## src/rtl/spi_slave_fifo_pkg.sv

```systemverilog
// Shared constants and helpers for the SPI slave FIFO block.
// Mode encoding is {CPOL,CPHA}.
package spi_pkg;

   localparam logic [1:0] SPI_MODE0 = 2'b00;
   localparam logic [1:0] SPI_MODE1 = 2'b01;
   localparam logic [1:0] SPI_MODE2 = 2'b10;
   localparam logic [1:0] SPI_MODE3 = 2'b11;

   localparam int unsigned DEF_WIDTH = 8;
   localparam int unsigned DEF_DEPTH = 4;

   function automatic int unsigned clog2(input int unsigned v);
      int unsigned r;
      r = 0;
      while ((32'd1 << r) < v) r = r + 1;
      return r;
   endfunction

endpackage

```

## src/rtl/spi_slave_fifo_sync_fifo.sv

```systemverilog
// sync_fifo: single-clock FIFO with wrap-bit pointers.
// A push while full is taken only when a pop happens in the same cycle.
module sync_fifo
   import spi_pkg::*;
#(
   parameter int unsigned WIDTH = DEF_WIDTH,
   parameter int unsigned DEPTH = DEF_DEPTH
) (
   input  logic             CLK,
   input  logic             reset,
   input  logic             push,
   input  logic [WIDTH-1:0] din,
   input  logic             pop,
   output logic             full,
   output logic             empty,
   output logic [WIDTH-1:0] dout
);

   localparam int unsigned AW = clog2(DEPTH);
   localparam logic [AW:0] ONE = {{AW{1'b0}}, 1'b1};

   logic [AW:0]      wptr_q, wptr_d;
   logic [AW:0]      rptr_q, rptr_d;
   logic [WIDTH-1:0] mem_q [DEPTH];
   logic             do_push, do_pop;

   always_comb begin
      empty   = (wptr_q == rptr_q);
      full    = (wptr_q[AW] != rptr_q[AW]) &&
                (wptr_q[AW-1:0] == rptr_q[AW-1:0]);
      do_pop  = pop & ~empty;
      do_push = push & (~full | do_pop);
      wptr_d  = do_push ? wptr_q + ONE : wptr_q;
      rptr_d  = do_pop ? rptr_q + ONE : rptr_q;
      dout    = empty ? '0 : mem_q[rptr_q[AW-1:0]];
   end

   always_ff @(posedge CLK or posedge reset) begin
      if (reset) begin
         wptr_q <= '0;
         rptr_q <= '0;
      end else begin
         wptr_q <= wptr_d;
         rptr_q <= rptr_d;
      end
   end

   always_ff @(posedge CLK) begin
      if (do_push) mem_q[wptr_q[AW-1:0]] <= din;
   end

endmodule

```

## src/rtl/spi_slave_fifo.sv

```systemverilog
// spi_slave_fifo: oversampling SPI slave with RX/TX word FIFOs.
// Define SPI_SLAVE_LOOPBACK_EN to add the loopback echo input.
module spi_slave_fifo
   import spi_pkg::*;
#(
   parameter int unsigned WIDTH     = DEF_WIDTH,
   parameter int unsigned DEPTH     = DEF_DEPTH,
   parameter bit          CPOL      = 1'b0,
   parameter bit          CPHA      = 1'b0,
   parameter bit          LSB_FIRST = 1'b0,
   parameter logic [31:0] IDLE_WORD = 32'h0
) (
   input  logic             CLK,
   input  logic             reset,
`ifdef SPI_SLAVE_LOOPBACK_EN
   input  logic             loopback,
`endif
   input  logic             SCK,
   input  logic             MOSI,
   output logic             MISO,
   input  logic             SSEL,
   output logic [WIDTH-1:0] rx_data,
   output logic             rx_valid,
   input  logic             rx_ready,
   input  logic [WIDTH-1:0] tx_data,
   input  logic             tx_valid,
   output logic             tx_ready,
   output logic             rx_overflow,
   output logic             tx_underflow,
   output logic             busy
);

   localparam int unsigned   CW   = clog2(WIDTH);
   localparam logic [CW-1:0] LAST = CW'(WIDTH - 1);

   logic [2:0]       sck_q, sck_d;
   logic [1:0]       mosi_q, mosi_d;
   logic [2:0]       ssel_q, ssel_d;
   logic [CW-1:0]    bit_cnt_q, bit_cnt_d;
   logic [WIDTH-1:0] rx_shift_q, rx_shift_d;
   logic [WIDTH-1:0] tx_shift_q, tx_shift_d;
   logic             rx_commit_q, rx_commit_d;
   logic             rx_overflow_q, rx_overflow_d;
   logic             tx_underflow_q, tx_underflow_d;

   logic             active, ssel_fall, lead, trail;
   logic             sample, shift, tx_load;
   logic             rx_push, rx_pop, rx_full, rx_empty;
   logic             tx_push, tx_pop, tx_full, tx_empty;
   logic [WIDTH-1:0] tx_dout, tx_wdata;

   // Index [1] is the synchronised level, [2] the previous one.
   always_comb begin
      sck_d     = {sck_q[1:0], SCK};
      mosi_d    = {mosi_q[0], MOSI};
      ssel_d    = {ssel_q[1:0], SSEL};
      active    = ~ssel_q[1];
      ssel_fall = active & ssel_q[2];
      lead      = CPOL ? (~sck_q[1] & sck_q[2]) : (sck_q[1] & ~sck_q[2]);
      trail     = CPOL ? (sck_q[1] & ~sck_q[2]) : (~sck_q[1] & sck_q[2]);
      sample    = active & (CPHA ? trail : lead);
      shift     = active & (CPHA ? lead : trail);
   end

   always_comb begin
      bit_cnt_d   = bit_cnt_q;
      rx_shift_d  = rx_shift_q;
      tx_shift_d  = tx_shift_q;
      rx_commit_d = 1'b0;
      tx_load     = 1'b0;
      if (!active) begin
         bit_cnt_d = '0;
      end else begin
         if (sample) begin
            rx_shift_d = LSB_FIRST ? {mosi_q[1], rx_shift_q[WIDTH-1:1]}
                                   : {rx_shift_q[WIDTH-2:0], mosi_q[1]};
            if (bit_cnt_q == LAST) begin
               bit_cnt_d   = '0;
               rx_commit_d = 1'b1;
            end else begin
               bit_cnt_d = bit_cnt_q + 1'b1;
            end
         end
         // A shift edge at count zero opens a new word in both phases.
         if (shift) begin
            if (bit_cnt_q == '0) tx_load = 1'b1;
            else tx_shift_d = LSB_FIRST ? {1'b0, tx_shift_q[WIDTH-1:1]}
                                        : {tx_shift_q[WIDTH-2:0], 1'b0};
         end
         if (!CPHA && ssel_fall) tx_load = 1'b1;
      end
      if (tx_load) tx_shift_d = tx_empty ? IDLE_WORD[WIDTH-1:0] : tx_dout;
      tx_underflow_d = tx_load & tx_empty;
      rx_overflow_d  = rx_commit_q & rx_full;
   end

   always_comb begin
      rx_push  = rx_commit_q & ~rx_full;
      rx_valid = ~rx_empty;
      rx_pop   = rx_valid & rx_ready;
      tx_pop   = tx_load & ~tx_empty;
`ifdef SPI_SLAVE_LOOPBACK_EN
      tx_ready = ~tx_full & ~loopback;
      tx_push  = loopback ? (rx_push & ~tx_full) : (tx_valid & tx_ready);
      tx_wdata = loopback ? rx_shift_q : tx_data;
`else
      tx_ready = ~tx_full;
      tx_push  = tx_valid & tx_ready;
      tx_wdata = tx_data;
`endif
      MISO         = active & (LSB_FIRST ? tx_shift_q[0]
                                         : tx_shift_q[WIDTH-1]);
      busy         = active;
      rx_overflow  = rx_overflow_q;
      tx_underflow = tx_underflow_q;
   end

   always_ff @(posedge CLK or posedge reset) begin
      if (reset) begin
         sck_q          <= {3{CPOL}};
         mosi_q         <= '0;
         ssel_q         <= '1;
         bit_cnt_q      <= '0;
         rx_shift_q     <= '0;
         tx_shift_q     <= '0;
         rx_commit_q    <= 1'b0;
         rx_overflow_q  <= 1'b0;
         tx_underflow_q <= 1'b0;
      end else begin
         sck_q          <= sck_d;
         mosi_q         <= mosi_d;
         ssel_q         <= ssel_d;
         bit_cnt_q      <= bit_cnt_d;
         rx_shift_q     <= rx_shift_d;
         tx_shift_q     <= tx_shift_d;
         rx_commit_q    <= rx_commit_d;
         rx_overflow_q  <= rx_overflow_d;
         tx_underflow_q <= tx_underflow_d;
      end
   end

   sync_fifo #(.WIDTH(WIDTH), .DEPTH(DEPTH)) u_rx_fifo (
      .CLK   (CLK),
      .reset (reset),
      .push  (rx_push),
      .din   (rx_shift_q),
      .pop   (rx_pop),
      .full  (rx_full),
      .empty (rx_empty),
      .dout  (rx_data)
   );

   sync_fifo #(.WIDTH(WIDTH), .DEPTH(DEPTH)) u_tx_fifo (
      .CLK   (CLK),
      .reset (reset),
      .push  (tx_push),
      .din   (tx_wdata),
      .pop   (tx_pop),
      .full  (tx_full),
      .empty (tx_empty),
      .dout  (tx_dout)
   );

endmodule

```

## config.mk

```make
export PLATFORM = asap7
export DESIGN_NAME = spi_slave_fifo
export DESIGN_NICKNAME = d
export VERILOG_FILES = /design/src/rtl/spi_slave_fifo_pkg.sv /design/src/rtl/spi_slave_fifo_sync_fifo.sv /design/src/rtl/spi_slave_fifo.sv
export SDC_FILE = /design/constraint.sdc
export NUM_CORES = 1
export LEC_CHECK = 0
export BUFFER_PORTS_ARGS = -buffer_cell BUFx4_ASAP7_75t_R
export CORE_UTILIZATION = 66
export CORNER = BC
export DETAILED_ROUTE_END_ITERATION = 7
export HOLD_SLACK_MARGIN = 15.0
export PLACE_DENSITY = 0.87
export SLEW_MARGIN = 20
export SYNTH_ARGS = -nofsm -noshare
export SYNTH_HDL_FRONTEND = slang
export SYNTH_SLANG_ARGS = --single-unit
```

## constraint.sdc

```tcl
# times in ps, capacitances in fF
create_clock -name CLK -period 305 [get_ports CLK]
set_input_delay 76.25 -clock CLK [delete_from_list [all_inputs] [get_ports CLK]]
set_output_delay 76.25 -clock CLK [all_outputs]
set_load 2 [all_outputs]
```

## asap7_excerpts/config.mk

```make
# Some lines of asap7/config.mk
# A value set with ?= is a default, which the design's own settings replace.
export DONT_USE_CELLS          = *x1p*_ASAP7* *xp*_ASAP7*
export DONT_USE_CELLS          += SDF* ICG*
export IO_PLACER_H             ?= M4
export IO_PLACER_V             ?= M5
export MIN_ROUTING_LAYER       ?= M2
export MIN_CLK_ROUTING_LAYER   ?= M4
export MAX_ROUTING_LAYER       ?= M7
```

## asap7_excerpts/tech.lef

```lef
# Some lines of asap7/lef/asap7_tech_1x_201209.lef
LAYER M2
  TYPE ROUTING ;
  DIRECTION HORIZONTAL ;
  WIDTH 0.018 ;
  PITCH 0.045 0.036 ;
END M2
LAYER M3
  TYPE ROUTING ;
  DIRECTION VERTICAL ;
  PITCH 0.036 ;
  WIDTH 0.018 ;
END M3
LAYER M4
  TYPE ROUTING ;
  DIRECTION HORIZONTAL ;
  PITCH 0.048 ;
  WIDTH 0.024 ;
END M4
LAYER M5
  TYPE ROUTING ;
  DIRECTION VERTICAL ;
  PITCH 0.048 ;
  WIDTH 0.024 ;
END M5
LAYER M6
  TYPE ROUTING ;
  DIRECTION HORIZONTAL ;
  PITCH 0.064 ;
  WIDTH 0.032 ;
END M6
LAYER M7
  TYPE ROUTING ;
  DIRECTION VERTICAL ;
  PITCH 0.064 ;
  WIDTH 0.032 ;
  TYPE ROUTING ;
  DIRECTION VERTICAL ;
END M7
# Some lines of asap7/lef/asap7sc7p5t_28_R_1x_220121a.lef
SITE asap7sc7p5t
  CLASS CORE ;
  SIZE 0.054 BY 0.270 ;
END asap7sc7p5t
```

## asap7_excerpts/setRC.tcl

```tcl
# Some lines of asap7/setRC.tcl
# kohm/um and fF/um, for estimates until the routed wires are extracted.
set_layer_rc -layer M2 -resistance 4.62311E-02 -capacitance 1.84542E-01
set_layer_rc -layer M3 -resistance 3.63251E-02 -capacitance 1.53955E-01
set_layer_rc -layer M4 -resistance 2.03083E-02 -capacitance 1.89434E-01
set_layer_rc -layer M5 -resistance 1.93005E-02 -capacitance 1.71593E-01
set_layer_rc -layer M6 -resistance 1.18619E-02 -capacitance 1.76146E-01
set_layer_rc -layer M7 -resistance 1.25311E-02 -capacitance 1.47030E-01
set_wire_rc -signal -resistance 3.23151E-02 -capacitance 1.73323E-01
set_wire_rc -clock -resistance 5.13971E-02 -capacitance 1.44549E-01
```

## asap7_excerpts/cells.lib

```liberty
/* Parts of the Liberty data used for synthesis and timing (excerpt, values as in the source). It
   holds, for a selection of cell families, the type with the most total area after synthesis. It
   also covers part of the worst setup path after layout. Some of that path's arcs have their delay
   table, with only the index points near the path's slews and loads. Of an arc's conditions, only
   those that set its delay on the path are kept. The other tables are samples, cut to their first
   index points. All files have the units and conditions of the first. Other cells, attributes and
   tables are omitted. */
/* asap7/lib/NLDM/asap7sc7p5t_AO_RVT_FF_nldm_211120.lib.gz */
library (asap7sc7p5t_AO_RVT_FF_nldm_211120) {
  delay_model : table_lookup;
  capacitive_load_unit (1,ff);
  leakage_power_unit : "1pW";
  time_unit : "1ps";
  voltage_unit : "1V";
  nom_temperature : 0;
  nom_voltage : 0.77;
  operating_conditions (PVT_0P77V_0C) {
    process : 1;
    temperature : 0;
    voltage : 0.77;
  }
  cell (AOI21x1_ASAP7_75t_R) {
    area : 0.11664;
    leakage_power () {
      value : 80.7926;
    }
    pin (Y) {
      direction : output;
      function : "(!A1 * !B) + (!A2 * !B)";
      max_capacitance : 23.04;
    }
    pin (A1) {
      direction : input;
      capacitance : 1.23979;
    }
    pin (A2) {
      direction : input;
      capacitance : 1.08977;
    }
    pin (B) {
      direction : input;
      capacitance : 1.24162;
    }
  }
}
/* asap7/lib/NLDM/asap7sc7p5t_INVBUF_RVT_FF_nldm_220122.lib.gz */
library (asap7sc7p5t_INVBUF_RVT_FF_nldm_211120) {
  lu_table_template (delay_template_7x7_x1) {
    variable_1 : input_net_transition;
    variable_2 : total_output_net_capacitance;
  }
  cell (BUFx4_ASAP7_75t_R) {
    area : 0.10206;
    pin (Y) {
      direction : output;
      function : "A";
      max_capacitance : 184.32;
      timing () {
        related_pin : "A";
        timing_sense : positive_unate;
        timing_type : combinational;
        cell_fall (delay_template_7x7_x1) {
          index_1 ("5, 10");
          index_2 ("2.88, 5.76, 11.52");
          values ( \
            "18.9473, 21.5124, 25.7711", \
            "20.4529, 23.065, 27.3391" \
          );
        }
      }
    }
    pin (A) {
      direction : input;
      capacitance : 0.581966;
    }
  }
  cell (BUFx4f_ASAP7_75t_R) {
    area : 0.11664;
    pin (Y) {
      direction : output;
      function : "A";
      max_capacitance : 184.32;
      timing () {
        related_pin : "A";
        timing_sense : positive_unate;
        timing_type : combinational;
        cell_rise (delay_template_7x7_x1) {
          index_1 ("10, 20, 40");
          index_2 ("23.04, 46.08, 92.16");
          values ( \
            "28.1012, 43.4944, 74.1824", \
            "30.6994, 46.1162, 76.8044", \
            "34.4183, 49.7349, 80.5234" \
          );
        }
      }
    }
    pin (A) {
      direction : input;
      capacitance : 1.08995;
    }
  }
}
/* asap7/lib/NLDM/asap7sc7p5t_OA_RVT_FF_nldm_211120.lib.gz */
library (asap7sc7p5t_OA_RVT_FF_nldm_211120) {
  lu_table_template (delay_template_7x7_x1) {
    variable_1 : input_net_transition;
    variable_2 : total_output_net_capacitance;
  }
  cell (OA211x2_ASAP7_75t_R) {
    area : 0.11664;
    pin (Y) {
      direction : output;
      function : "(A1 * B * C) + (A2 * B * C)";
      max_capacitance : 92.16;
      timing () {
        related_pin : "B";
        timing_sense : positive_unate;
        timing_type : combinational;
        when : "(A1 * A2 * C)";
        cell_fall (delay_template_7x7_x1) {
          index_1 ("10, 20, 40");
          index_2 ("1.44, 2.88");
          values ( \
            "27.1545, 30.0301", \
            "30.2822, 33.1619", \
            "37.2423, 40.0897" \
          );
        }
      }
    }
    pin (A1) {
      direction : input;
      capacitance : 0.541166;
    }
    pin (A2) {
      direction : input;
      capacitance : 0.570419;
    }
    pin (B) {
      direction : input;
      capacitance : 0.437017;
    }
    pin (C) {
      direction : input;
      capacitance : 0.447261;
    }
  }
  cell (OA21x2_ASAP7_75t_R) {
    area : 0.10206;
    pin (Y) {
      direction : output;
      function : "(A1 * B) + (A2 * B)";
      max_capacitance : 92.16;
      timing () {
        related_pin : "A1";
        timing_sense : positive_unate;
        timing_type : combinational;
        cell_fall (delay_template_7x7_x1) {
          index_1 ("5, 10, 20");
          index_2 ("1.44, 2.88");
          values ( \
            "16.9888, 19.4744", \
            "18.0556, 20.5361", \
            "20.2547, 22.7275" \
          );
        }
      }
    }
    pin (A1) {
      direction : input;
      capacitance : 0.618357;
    }
    pin (A2) {
      direction : input;
      capacitance : 0.64849;
    }
    pin (B) {
      direction : input;
      capacitance : 0.636321;
    }
  }
}
/* asap7/lib/NLDM/asap7sc7p5t_SIMPLE_RVT_FF_nldm_211120.lib.gz */
library (asap7sc7p5t_SIMPLE_RVT_FF_nldm_250407) {
  lu_table_template (delay_template_7x7) {
    variable_1 : input_net_transition;
    variable_2 : total_output_net_capacitance;
  }
  power_lut_template (power_template_7x7) {
    variable_1 : input_transition_time;
    variable_2 : total_output_net_capacitance;
  }
  cell (AND3x1_ASAP7_75t_R) {
    area : 0.08748;
    cell_leakage_power : 64.4823;
    leakage_power () {
      value : 64.4823;
    }
    pin (Y) {
      direction : output;
      function : "(A * B * C)";
      max_capacitance : 46.08;
      internal_power () {
        related_pin : "C";
        rise_power (power_template_7x7) {
          index_1 ("5, 10, 20");
          index_2 ("0.72, 1.44");
          values ( \
            "0.362125, 0.371959", \
            "0.351447, 0.361175", \
            "0.34154, 0.347904" \
          );
        }
      }
    }
    pin (A) {
      direction : input;
      capacitance : 0.653322;
    }
    pin (B) {
      direction : input;
      capacitance : 0.612447;
    }
    pin (C) {
      direction : input;
      capacitance : 0.645417;
    }
  }
  cell (NAND2x1_ASAP7_75t_R) {
    area : 0.08748;
    cell_leakage_power : 73.0228;
    leakage_power () {
      value : 73.0228;
    }
    pin (Y) {
      direction : output;
      function : "(!A) + (!B)";
      max_capacitance : 46.08;
      timing () {
        related_pin : "B";
        timing_sense : negative_unate;
        timing_type : combinational;
        cell_fall (delay_template_7x7) {
          index_1 ("20, 40, 80");
          index_2 ("0.72, 1.44, 2.88");
          values ( \
            "7.52647, 9.95867, 13.8238", \
            "9.01385, 12.2779, 17.3905", \
            "10.4924, 14.7092, 21.5665" \
          );
        }
      }
    }
    pin (A) {
      direction : input;
      capacitance : 1.07898;
    }
    pin (B) {
      direction : input;
      capacitance : 1.08055;
    }
  }
}
/* asap7/lib/NLDM/asap7sc7p5t_SEQ_RVT_FF_nldm_220123.lib */
library (asap7sc7p5t_SEQ_RVT_FF_nldm_220123) {
  lu_table_template (delay_template_7x7) {
    variable_1 : input_net_transition;
    variable_2 : total_output_net_capacitance;
  }
  power_lut_template (passive_power_template_7x1) {
    variable_1 : input_transition_time;
  }
  cell (DFFASRHQNx1_ASAP7_75t_R) {
    area : 0.37908;
    pin (QN) {
      direction : output;
      function : "IQN";
      max_capacitance : 46.08;
      timing () {
        related_pin : "CLK";
        timing_sense : non_unate;
        timing_type : rising_edge;
        cell_rise (delay_template_7x7) {
          index_1 ("20, 40");
          index_2 ("2.88, 5.76");
          values ( \
            "50.5411, 60.2201", \
            "54.4694, 64.1477" \
          );
        }
      }
    }
    pin (CLK) {
      direction : input;
      capacitance : 0.503152;
    }
    pin (D) {
      direction : input;
      capacitance : 0.623429;
    }
    pin (RESETN) {
      direction : input;
      capacitance : 0.802909;
    }
    pin (SETN) {
      direction : input;
      capacitance : 1.16446;
    }
    ff (IQN,IQNN) {
      clear : "!SETN";
      clocked_on : "CLK";
      next_state : "!D";
      preset : "!RESETN";
    }
  }
  cell (DFFHQNx1_ASAP7_75t_R) {
    area : 0.2916;
    leakage_power () {
      value : 150.698;
    }
    pin (QN) {
      direction : output;
      function : "IQN";
      max_capacitance : 46.08;
    }
    pin (CLK) {
      direction : input;
      capacitance : 0.52201;
      internal_power () {
        when : "(!D * !QN)";
        fall_power (passive_power_template_7x1) {
          index_1 ("5, 10, 20");
          values ( \
            "0.729938, 0.724046, 0.718802" \
          );
        }
      }
    }
    pin (D) {
      direction : input;
      capacitance : 0.62135;
    }
    ff (IQN,IQNN) {
      clocked_on : "CLK";
      next_state : "!D";
    }
  }
}
```

== Use of the excerpt's cells after synthesis ==
Cells by type
  DFFHQNx1: count 64, area of all instances 18.662 µm²
  DFFASRHQNx1: count 42, area of all instances 15.921 µm²
  AND3x1: count 54, area of all instances 4.724 µm²
  NAND2x1: count 45, area of all instances 3.937 µm²
  AOI21x1: count 33, area of all instances 3.849 µm²
  OA211x2: count 26, area of all instances 3.033 µm²
  OA21x2: count 24, area of all instances 2.449 µm²
  types not in the excerpt (28): count 227, area of all instances 20.995 µm²
  total: count 515, area of all instances 73.571 µm²

== Slew, load and delay along the final worst setup path ==
Loads are pin plus wire capacitance. Wire resistance can move a delay away from a plain table lookup.
Launch
  path kind: register to output
  launch clock arrival: 50.4 ps
Arc by arc
  DFFASRHQNx1: pins CLK->QN, edges rise->rise, input wire delay 0.0 ps, slew at the input 33.7 ps, fanout 2, load 2.94 fF, cell delay 53.3 ps
  BUFx4f: pins A->Y, edges rise->rise, input wire delay 0.3 ps, slew at the input 28.1 ps, fanout 34, load 30.50 fF, cell delay 32.3 ps
  NAND2x1: pins B->Y, edges rise->fall, input wire delay 10.0 ps, slew at the input 61.5 ps, fanout 1, load 0.63 fF, cell delay 9.3 ps
  OA211x2: pins B->Y, edges fall->fall, input wire delay 0.1 ps, slew at the input 14.1 ps, fanout 1, load 0.88 fF, cell delay 27.3 ps
  OA21x2: pins A1->Y, edges fall->fall, input wire delay 0.1 ps, slew at the input 10.0 ps, fanout 1, load 0.64 fF, cell delay 16.7 ps
  BUFx4: pins A->Y, edges fall->fall, input wire delay 0.0 ps, slew at the input 6.0 ps, fanout 1, load 2.23 fF, cell delay 18.6 ps
End of the path
  data arrival time: 218.6 ps
  data required time: 228.7 ps
  setup slack: 10.1 ps

==> impl_metrics.json <==
{
  "status": "complete, no violations",
  "crit_path_cell_trace": "BUFx4f -> NAND2x1 -> OA211x2 -> OA21x2 -> BUFx4",
  "crit_buf_inv": 2,
  "ys_seq_area_share_pct": 47.0,
  "slowest_delay_ps": 53,
  "cp.required_ps": 229,
  "slew_headroom_pct": 56.7,
  "synth_seq_cells": 106,
  "synth.top_cell.area_share_pct": 25.4,
  "cp.depth": 5,
  "hold_path_class": "input port to register",
  "firstDrtPassIters": 4,
  "path_max_fanout": 34,
  "syn_avg_cell_area_um2": 0.143,
  "area_delta_synth_final_pct": 8.24,
  "fillers": 518,
  "synth_cell_types": 35,
  "clock-root-buffer": "BUFx2",
  "yosysTopAreaCell": "DFFHQNx1",
  "start_util_pct": 68.1,
  "hold_violations": 0,
  "die_x_um": 12.6,
  "fp.coreArea_um2": 108,
  "r2r_start": "u_tx_fifo.rptr_q[1]",
  "cp.arrival_ps": 219,
  "clock_path_buffers": 2,
  "dp_cells": 636,
  "path_clk_slew_ps": 34,
  "grt_usage_pct": 9.15,
  "max_clock_freq_mhz": 3390,
  "routabilityCongestion": 0.526,
  "num_rows": 38,
  "final_common_cell": "INVx1",
  "grt_max_degree": 35,
  "min_period_ps": 295,
  "ant_nets": 0,
  "finalCritPeriodShare_pct": 96.7,
  "io_buffers": 28,
  "final_cell_mix": "INVx1, DFFHQNx1, AND3x1, NAND2x1",
  "worstSetupPathType": "register to output port",
  "diodes": 0,
  "num-nets-final": 587,
  "ctsHtreeMaxLevel": 3,
  "rr_worst_depth": 4,
  "r2r-end": "u_tx_fifo.wptr_q[2]",
  "wl_per_cell_um": 1.73,
  "p_total_mw": 1.99,
  "io_pins": 29,
  "cts_sinks": 106,
  "syn_area_um2": 73.6,
  "grt_pass1_wl_mm": 1.97,
  "setup_viol": 0,
  "setup.worst_path.start_class": "register",
  "power.density_nw_per_um2": 25000,
  "irDropWorstVdd_mv": 11.5,
  "die_y_um": 12.6,
  "die_area_um2": 158,
  "p_leak_nw": 44.4,
  "grt_overflow": 0,
  "cts_made_buffers": 9,
  "ys_warn_count": 1,
  "synth.area.top_cells": "DFFHQNx1, DFFASRHQNx1, AND3x1",
  "layout-drive-gt1-share_pct": 25.0,
  "r2r_slack_ps": 66,
  "tightest_slew_ps": 138,
  "crit_end": "rx_data[2]",
  "drc": 0,
  "critical_path.top_delay_family": "flip-flops",
  "synth_cells": 515,
  "fin_cells": 653,
  "tns_ps": 0,
  "fin_skew_ps": 4.51,
  "rsz0062_at_grt": "false",
  "critPathLaunch": "u_rx_fifo.rptr_q[1]",
  "wl_mm": 1.13,
  "drv_slew": 0,
  "viasPerCell": 6.94,
  "end_kind": "output port",
  "cts_tree": "built",
  "clk_latency_ps": 51,
  "hpwl_um": 833,
  "drtIter0Drc": 103,
  "drv_cap": 0,
  "routed-via-count": 4531,
  "grt_pass1_vias": 4371,
  "crit_slowest_cell": "DFFASRHQNx1"
}
## sequential cells by signal, summed over array words and instances, names as in the netlist, 3 cells and up
| register | flops |
|---|---|
| u_rx_fifo.mem_q | 32 |
| bit_cnt_q | 3 |
| u_rx_fifo.wptr_q | 3 |
| sck_q | 3 |
| u_rx_fifo.rptr_q | 3 |
| tx_shift_q | 8 |
| rx_shift_q | 8 |
| ssel_q | 3 |
| u_tx_fifo.wptr_q | 3 |
| u_tx_fifo.rptr_q | 3 |
| u_tx_fifo.mem_q | 32 |
## layout make-up
cell class              count  area, um^2  share of cell area, %
flip-flops and latches    106        34.6                   43.4
multi-input cells         308        33.0                   41.4
repair buffers             35        3.50                   4.39
inverters                  70        3.06                   3.84
well taps                  76        2.22                   2.78
tie cells                  42        1.84                   2.31
clock buffers              14        1.36                   1.70
clock inverters             2       0.117                  0.146
## logic make-up after synthesis
logic type	after synthesis	synth area share [%]
flops	106	47.0
xor+xnor	21	4.64
simple gates	148	18.6
compound gates	139	21.5
other cells	1	0.0595
buf+inv	100	8.15
## cells in the mapped netlist (all sizes together)
master     count
AND2          13
AND3          54
AND4          12
AND5           1
AO21          35
AO22           1
AO221          6
AO31           1
AOI21         33
AOI22          8
BUF           30
DFFASRHQN     42
DFFHQN        64
INV           70
NAND2         47
NAND3          3
NOR2          10
OA21          24
OA211         26
OA31           4
OAI21          1
OR3            4
OR4            3
OR5            1
TIEHI          1
XNOR2         12
XOR2           9
## stage by stage
step                      cell area (um^2)  util (%)  hold WS, ps  setup slack, ps
after floorplan                       75.4         -         30.8             80.5
after global placement                78.0      72.2         30.9             53.5
after detailed placement              78.0      72.2         31.3             51.2
after CTS                             79.6      73.7         24.0             4.97
after global routing                  79.6      73.7         20.3             1.48
final                                 79.6      73.7         25.7             10.1
## repair_timing
action	CTS	global route
setup endpoints to repair	8	8
hold buffers	0	0
setup buffers	1	0
gates resized for setup	0	3
## how the worst min path moves through the flow
stage	startpoint	to	slack [ps]	cells after the start
2_1_floorplan	mosi_q[0]	mosi_q[1]	31	1
3_3_place_gp	mosi_q[0]	mosi_q[1]	31	1
3_5_place_dp	mosi_q[0]	mosi_q[1]	31	1
4_1_cts	SCK	sck_q[0]	24	1
5_1_grt	SCK	sck_q[0]	20	1
6_report	SCK	sck_q[0]	26	1
## power breakdown
part,switching [mW],internal [mW],total [mW]
clock network,0.164,0.0992,0.263
registers,0.118,0.712,0.831
logic,0.399,0.497,0.896
total,0.682,1.31,1.99
## layer usage
metal	track usage [%]	wire length [um]
M7	0	0
M6	0	0
M5	1.93	18
M4	3.16	94
M3	19.6	605
M2	19.9	412
No activity file was read; power rests on OpenSTA's default activity.
